==> src/rtl/uart_tx.sv <==
// UART transmitter: start bit, DATA_BITS data bits LSB first, optional parity, 1-2 stop bits.
// state  | meaning
// IDLE   | line high, ready for a word
// START  | start bit (line low)
// DATA   | shifting data bits, LSB first
// PARITY | parity bit (only when PARITY != 0)
// STOP   | stop bit(s), line high
module uart_tx #(
    parameter int DATA_BITS = 8,
    parameter int CLK_RATE  = 8,
    parameter int BAUD_RATE = 1,
    parameter int PARITY    = 0,
    parameter int STOP_BITS = 1
) (
    input  logic                 clk,
    input  logic                 reset,
    input  logic [DATA_BITS-1:0] data,
    input  logic                 data_valid,
    output logic                 ready,
    output logic                 outgoing_data,
    output logic                 tx_done
);

    localparam int CLK_PER_BIT = CLK_RATE / BAUD_RATE;
    localparam int CNT_W       = $clog2(CLK_PER_BIT + 1);
    localparam int IDX_W       = $clog2(DATA_BITS + 1);

    localparam logic [CNT_W-1:0] CNT_LAST  = CNT_W'(CLK_PER_BIT - 1);
    localparam logic [IDX_W-1:0] DATA_LAST = IDX_W'(DATA_BITS - 1);
    localparam logic [IDX_W-1:0] STOP_LAST = IDX_W'(STOP_BITS - 1);

    if (CLK_PER_BIT < 1) begin : g_bad_clk_per_bit
        $error("uart_tx: CLK_RATE/BAUD_RATE must be at least 1");
    end
    if (PARITY < 0 || PARITY > 2) begin : g_bad_parity
        $error("uart_tx: PARITY must be 0, 1 or 2");
    end
    if (STOP_BITS != 1 && STOP_BITS != 2) begin : g_bad_stop_bits
        $error("uart_tx: STOP_BITS must be 1 or 2");
    end
    if (DATA_BITS < 5 || DATA_BITS > 9) begin : g_bad_data_bits
        $error("uart_tx: DATA_BITS must be 5..9");
    end

    typedef enum logic [2:0] {
        S_IDLE,
        S_START,
        S_DATA,
        S_PARITY,
        S_STOP
    } state_t;

    state_t               state;
    state_t               state_nxt;
    logic [CNT_W-1:0]     baud_cnt;
    logic [IDX_W-1:0]     bit_idx;
    logic [DATA_BITS-1:0] shift;
    logic                 parity_bit;
    logic                 baud_tick;
    logic                 line_nxt;
    logic                 done_nxt;

    assign baud_tick = (baud_cnt == CNT_LAST);

    always_ff @(posedge clk or posedge reset) begin
        if (reset) begin
            state <= S_IDLE;
        end else begin
            state <= state_nxt;
        end
    end

    always_comb begin
        state_nxt = state;
        case (state)
            S_IDLE: begin
                if (data_valid) begin
                    state_nxt = S_START;
                end
            end
            S_START: begin
                if (baud_tick) begin
                    state_nxt = S_DATA;
                end
            end
            S_DATA: begin
                if (baud_tick && bit_idx == DATA_LAST) begin
                    state_nxt = (PARITY != 0) ? S_PARITY : S_STOP;
                end
            end
            S_PARITY: begin
                if (baud_tick) begin
                    state_nxt = S_STOP;
                end
            end
            S_STOP: begin
                if (baud_tick && bit_idx == STOP_LAST) begin
                    state_nxt = S_IDLE;
                end
            end
            default: state_nxt = S_IDLE;
        endcase
    end

    // Line value is chosen from the state being entered so the pin register changes on the same edge.
    always_comb begin
        ready    = (state == S_IDLE);
        done_nxt = (state == S_STOP) && (state_nxt == S_IDLE);
        line_nxt = 1'b1;
        case (state_nxt)
            S_START:  line_nxt = 1'b0;
            S_DATA:   line_nxt = (state == S_DATA && baud_tick) ? shift[1] : shift[0];
            S_PARITY: line_nxt = parity_bit;
            default:  line_nxt = 1'b1;
        endcase
    end

    always_ff @(posedge clk or posedge reset) begin
        if (reset) begin
            baud_cnt      <= '0;
            bit_idx       <= '0;
            shift         <= '0;
            parity_bit    <= 1'b0;
            outgoing_data <= 1'b1;
            tx_done       <= 1'b0;
        end else begin
            outgoing_data <= line_nxt;
            tx_done       <= done_nxt;
            if (state == S_IDLE) begin
                baud_cnt <= '0;
                bit_idx  <= '0;
                if (data_valid) begin
                    shift      <= data;
                    parity_bit <= (PARITY == 1) ? ~^data : ^data;
                end
            end else if (baud_tick) begin
                baud_cnt <= '0;
                if (state != state_nxt) begin
                    bit_idx <= '0;
                end else begin
                    bit_idx <= bit_idx + 1'b1;
                end
                if (state == S_DATA) begin
                    shift <= shift >> 1;
                end
            end else begin
                baud_cnt <= baud_cnt + 1'b1;
            end
        end
    end

endmodule

==> config.mk <==
export PLATFORM = ihp-sg13g2
export DESIGN_NAME = uart_tx
export DESIGN_NICKNAME = d
export VERILOG_FILES = /design/src/rtl/uart_tx.sv
export SDC_FILE = /design/constraint.sdc
export NUM_CORES = 1
export LEC_CHECK = 0
export ABC_CLOCK_PERIOD_IN_PS = 2000
export BUFFER_PORTS_ARGS = -buffer_cell sg13g2_buf_4
export CORE_AREA = 24 24 87 90
export DETAILED_ROUTE_END_ITERATION = 10
export DIE_AREA = 0 0 111 114
export PLACE_DENSITY = 0.82
export SLEW_MARGIN = 20
export SYNTH_ARGS = -nofsm -noshare
export SYNTH_HDL_FRONTEND = slang
export SYNTH_SLANG_ARGS = --single-unit
export TNS_END_PERCENT = 30
==> constraint.sdc <==
create_clock -name clk -period 2 [get_ports clk]
set_clock_uncertainty 0.1 [all_clocks]
set_input_delay 0.4 -clock clk [delete_from_list [all_inputs] [get_ports clk]]
set_output_delay 0.4 -clock clk [all_outputs]
set_load 0.01 [all_outputs]
==> results of run 1 <==
[path summary, 6_finish.rpt]
path	end	from	slack (ns)	cells after the start
hold / removal	parity_bit	parity_bit	0.19	2
min in group asynchronous	shift[0]	reset	0.48	2
max in group asynchronous	baud_cnt[0]	reset	1.02	3
hold reg to reg	parity_bit	parity_bit	0.19	2
setup / recovery	ready	state[2]	0.51	3
setup reg to reg	shift[5]	state[2]	0.69	5
[cells by family after synthesis]
kind of cell,count (synthesis),synth area share
AO/OA/AOI/OAI,19,0.08608
flip-flops,22,0.4692
AND/OR/NAND/NOR,43,0.1785
XOR/XNOR,9,0.05687
multiplexers,16,0.1264
buffers and inverters,10,0.08294
[per-layer routing]
layer   vias to the layer above  wire length [um]  track usage
Metal1                      470                 -            -
Metal5                        -                 0            0
Metal3                       12              1530      0.06536
Metal2                      404              1873       0.1018
Metal4                        0                78     0.001928
[sequential cells by signal (all words and copies together), names as in the netlist]
register and count:
baud_cnt 4, bit_idx 4, outgoing_data 1, parity_bit 1, shift 8, state 3
tx_done 1
[power breakdown]
group | total, mW | switching [mW] | internal [mW]
registers | 0.902 | 0.0780 | 0.824
logic | 0.449 | 0.215 | 0.233
clock network | 0.149 | 0.0956 | 0.0532
[placed cells by master, fill, tap and decap left out, types with 2 or more instances in the layout]
| cell | count |
|---|---|
| dfrbpq_1 | 22 |
| mux2_1 | 16 |
| buf_4 | 13 |
| o21ai_1 | 11 |
| nand2_1 | 10 |
| nor2_1 | 8 |
| xnor2_1 | 8 |
| buf_1 | 8 |
| inv_1 | 5 |
| buf_2 | 5 |
| nor3_1 | 4 |
| nor3_2 | 3 |
| or2_1 | 3 |
| a21oi_2 | 2 |
| nand3_1 | 2 |
| nand2b_1 | 2 |
| nand3b_1 | 2 |
| a21oi_1 | 2 |
| a21o_1 | 2 |
[worst register-to-register path, stage delays in order (launching register included)]
cell and delay, ns:
dfrbpq_1 0.22, nor3_2 0.19, buf_1 0.23, buf_1 0.16, mux2_1 0.18, mux2_1 0.11
[per-stage QoR]
step,instance area (um2),util,instances,power (mW)
3_3_place_gp,2380,0.6260,134,1.336
2_1_floorplan,2297,-,119,1.316
5_1_grt,2437,0.6407,141,1.576
3_5_place_dp,2380,0.6260,134,1.362
4_1_cts,2437,0.6407,141,1.504
6_report,2437,0.6407,141,1.500
[synth_stat cells, drive strengths merged]
master / number
a21o: 2
a21oi: 4
a221oi: 1
a22oi: 1
and2: 2
and3: 2
buf: 6
dfrbpq: 22
inv: 4
mux2: 16
nand2: 10
nand2b: 3
nand3: 2
nand3b: 2
nand4: 1
nor2: 9
nor2b: 1
nor3: 7
o21ai: 11
or2: 3
or4: 1
xnor2: 8
xor2: 1
[layout make-up]
type,count,share of cell area
Inverter,4,0.01117
Multi-Input combinational cell,87,0.4222
Clock inverter,2,0.004468
Clock buffer,5,0.01862
Timing Repair Buffer,21,0.1013
Sequential cell,22,0.4423
==> impl_results.md, run 1 <==
- Outcome: finished, final reports clean
- I/O pins: 14
- Seq. cell area: 1078 um2
- Crit. End Element: primary output
- TritonCTS clock tree: built
- DR DRC count: 0
- Clk slew on worst S/H paths: 0.07 ns
- RSZ-0062 raised after global routing: false
- Slew Limit Fails: 0
- Critical Path RT: 1.50 ns
- Critical Path AT: 0.99 ns
- Worst path slowest cell: buf_1
- Area leader, netlist: dfrbpq_1
- Synthesized net count: 130
- Sequential share of the synthesized area: 0.4692
- Pwr per Cell Area: 615.4 nW/um2
- Area grow syn2layout: 6.082%
- Worst path bufs/invs: 2
- Vias in the first global route: 965
- All-Layer GR Usage: 0.04100
- Root buffer cell: buf_2
- Distinct cell type count after synthesis: 31
- Post-Syn Area: 2297 um2
- Multi-input gate area: 1029 um2
- Vias/cell: 6.284
- Fraction of layout cells with a size suffix above 1: 0.1986
- DIE AREA: 12650 um2
- Worst-margin pin slew: 0.2278 ns
- Number of synthesized register bits: 22
- Delay-heaviest family, CP: buffers and inverters
- Routed Antenna Nets: 0
- Max cap viols: 0
- Largest stage delay, worst path: 0.23 ns
- Worst Slack Setup Final: 0.5067 ns
- Grt ovf: 0
- Post-CTS Resized: 0
- Worst slew margin: 0.9091
- Insertion delay of the later-clocked pin in the worst-skew pair: 0.20 ns
- Worst hold slack: 0.1936 ns
- Path type of the worst setup path: reg -> out
- Initial drt markers: 60
- Cell count after synthesis: 119
- Number of inserted diodes: 0
- Hold crit path type: reg -> reg
- Tmin final: 1.493 ns
- Core ar.: 3803 um2
- Die height: 114 um
- Critical path launch point type: register
- Clk buf depth: 2
- Largest net degree at the start of global routing: 9
- Initial Util: 0.6040
- YS warnings: 1
- CTS Buf Count: 5
- Max-fanout violation count: 0
- Die Wd: 111 um
- Final period util: 0.7467
- Nets: 152
- Final HPWL DP: 2787 um
- Tap cells: 0
- # hold bufs at CTS: 0
- Largest cells by area after synthesis: dfrbpq_1 (47%), mux2_1 (13%), buf_8 (5.1%), xnor2_1 (5.1%), o21ai_1 (4.3%)
- WL final: 3481 um
- Setup bufs post-CTS: 0
- Synth Area per Inst: 19.30 um2
- Leak: 99.65 nW
- Initial antenna violation count: 0
- PortBufs: 13
- Crit-path cells: nor3_2, buf_1, buf_4
- Rows: 16
- Yosys top cell area share: 0.4692
- CTS sink cnt: 22
- Total number of vias: 886
- Fmax: 0.6697 GHz
- Final setup fails: 0
- Dpl ws: 0.6868 ns
- Max VDD drop: 0.004754 V
- H-tree depth: 2
- Fill cell count: 191
- Drt first pass iters: 4
- First-pass GRT wire length: 5608 um
- Worst Path Max Fanout: 8
- Fin. Hold Viols: 0
- TNS Setup: 0 ns
- Final GP Congestion: 0.4802
- Wirelength per Cell: 24.69 um
Power figures use the tool's default switching activity.
==> run 2: changes to the inputs <==
- ABC_CLOCK_PERIOD_IN_PS: 2000 -> 1500
- CORE_AREA: 24 24 87 90 -> not set
- CORE_MARGIN: not set -> 24
- CORE_UTILIZATION: not set -> 58
- DIE_AREA: 0 0 111 114 -> not set
- PLACE_DENSITY: 0.82 -> 0.81
- clock period: 2 -> 1.5 ns (I/O delays scaled with it)
==> impl_results.md, run 2 (synthesis results as in run 1) <==
- Outcome: finished, final reports clean
- Fmax: 0.7466 GHz
- Critical Path RT: 1.10 ns (-0.40 ns)
- Clk slew on worst S/H paths: 0.06 ns (about the same)
- Path type of the worst setup path: reg -> out
- Initial Util: 0.6443 (+0.04027)
- CTS sink cnt: 22 (unchanged)
- DR DRC count: 0 (unchanged)
- Metal2 wire length: 1693 um (-9.6%)
- Metal4 Wirelength: 62 um (-21%)
- Critical Path AT: 0.94 ns (-0.05 ns)
- FF-to-FF End: outgoing_data
- Initial drt markers: 73 (+22%)
- Worst Path Max Fanout: 8 (unchanged)
- Final Non-Filler Cells: 141 (unchanged)
- Worst r2r src: baud_cnt[0]
- Wirelength per Cell: 22.78 um (-7.7%)
- Crit. End Element: primary output
- Grt ovf: 0 (unchanged)
- Top reg by flops: shift
- # hold bufs at CTS: 0 (unchanged)
- Post-route cell area: 2437 um2 (unchanged)
- Pwr Total: 1.981 mW (+32%)
- Commonest non-fill, non-tap cell in the layout: dfrbpq_1
- Rows: 15 (-1)
- All-Layer GR Usage: 0.03874 (-0.002262)
- Final period util: 0.8929
- DIE AREA: 12310 um2 (-2.8%)
- WL final: 3212 um (-7.7%)
- Core ar.: 3565 um2 (-6.2%)
- Worst slew margin: 0.9072 (-0.001964)
- Number of inserted diodes: 0 (unchanged)
- Total number of vias: 861 (-2.8%)
- Largest net degree at the start of global routing: 9 (unchanged)
- Fin. Hold Viols: 0 (unchanged)
- Insertion delay of the later-clocked pin in the worst-skew pair: 0.20 ns (about the same)
- Dpl ws: 0.2590 ns (-0.4278 ns)
- CTS Buf Count: 5 (unchanged)
- Hold crit path type: reg -> reg
- Drt first pass iters: 4 (unchanged)
- TNS Setup: 0 ns (unchanged)
- Leak: 85.41 nW (-14%)
- Tmin final: 1.339 ns
- Worst-margin pin slew: 0.2327 ns (+0.004925 ns)
- Setup bufs post-CTS: 0 (unchanged)
- Die height: 110.9 um (-2.7%)
- H-tree depth: 2 (unchanged)
- Nets: 152 (unchanged)
- Tap cells: 0 (unchanged)
- Worst Slack Setup Final: 0.1607 ns (-0.3460 ns)
- Worst hold slack: 0.2007 ns (+0.007102 ns)
- Metal3 routed WL: 1456 um (-4.8%)
- Critical path launch point type: register
- Pwr per Cell Area: 813.1 nW/um2 (+32%)
- Vias/cell: 6.106 (-2.8%)
- PortBufs: 13 (unchanged)
- I/O pins: 14 (unchanged)
- Register-to-register setup slack: 0.22 ns (-0.47 ns)
- Final setup fails: 0 (unchanged)
- Max reg flops: 8 (unchanged)
- Crit. Startpoint: state[1]
- Final HPWL DP: 2551 um (-8.5%)
- Max-fanout violation count: 0 (unchanged)
- Max cap viols: 0 (unchanged)
- First-pass GRT wire length: 5248 um (-6.4%)
- DP Area: 2380 um2 (unchanged)
- Cells after DPL: 134 (unchanged)
- Area grow syn2layout: 6.082% (unchanged)
- Initial antenna violation count: 0 (unchanged)
- RSZ-0062 raised after global routing: false
- TritonCTS clock tree: built
- Largest regs: shift: 8 flops, baud_cnt: 4 flops, bit_idx: 4 flops
- Register-to-Register Path Depth: 5 (unchanged)
- Final GP Congestion: 0.4867 (+1.4%)
- Most frequent cells in the layout: dfrbpq_1 (22), mux2_1 (16), buf_4 (13)
- End of the critical path: ready
- Die Wd: 110.9 um (about the same)
- Slew Limit Fails: 0 (unchanged)
- Routed Antenna Nets: 0 (unchanged)
- Fraction of layout cells with a size suffix above 1: 0.1986 (unchanged)
- Vias in the first global route: 852 (-12%)
- Final core occ: 0.6835 (+0.04272)
- Post-CTS Resized: 0 (unchanged)
- Clk buf depth: 2 (unchanged)
- Root buffer cell: buf_2
- Max VDD drop: 0.005117 V (+7.6%)
run 2: cell counts in the layout (fill, tap and decap cells not counted):
No cell type changed its count.
run 2: worst max-delay path, stage by stage, from the launching register on:
cell and delay, ns:
dfrbpq_1 0.26, nor3_2 0.16, buf_1 0.19, buf_4 0.14
run 2: worst min-delay path by stage:
stage	from	endpoint	slack [ns]	depth (start not counted)
after floorplan	parity_bit	parity_bit	0.16	2
after global placement	baud_cnt[0]	baud_cnt[0]	0.18	1
after detailed placement	baud_cnt[3]	baud_cnt[3]	0.19	2
after CTS	baud_cnt[3]	baud_cnt[3]	0.21	2
after global routing	baud_cnt[3]	baud_cnt[3]	0.22	2
final	baud_cnt[3]	baud_cnt[3]	0.20	2
run 2: final cells by class:
type	count	area, um2
Clock buffer	5	45.36
Clock inverter	2	10.89
Fill cell	170	1129
Inverter	4	27.22
Multi-Input combinational cell	87	1029
Sequential cell	22	1078
Timing Repair Buffer	21	246.8
run 2: where the power goes:
part	internal, mW	switching, mW
combinational	0.310	0.263
clock	0.0707	0.121
sequential	1.10	0.117
total	1.48	0.500
run 2: per-layer routing:
layer   vias to the layer above  share of wire  GRT usage
Metal1                      466              -          -
Metal2                      374           0.53    0.09255
Metal3                       21           0.45    0.06540
Metal4                        0          0.019          0
Metal5                        -              0          0
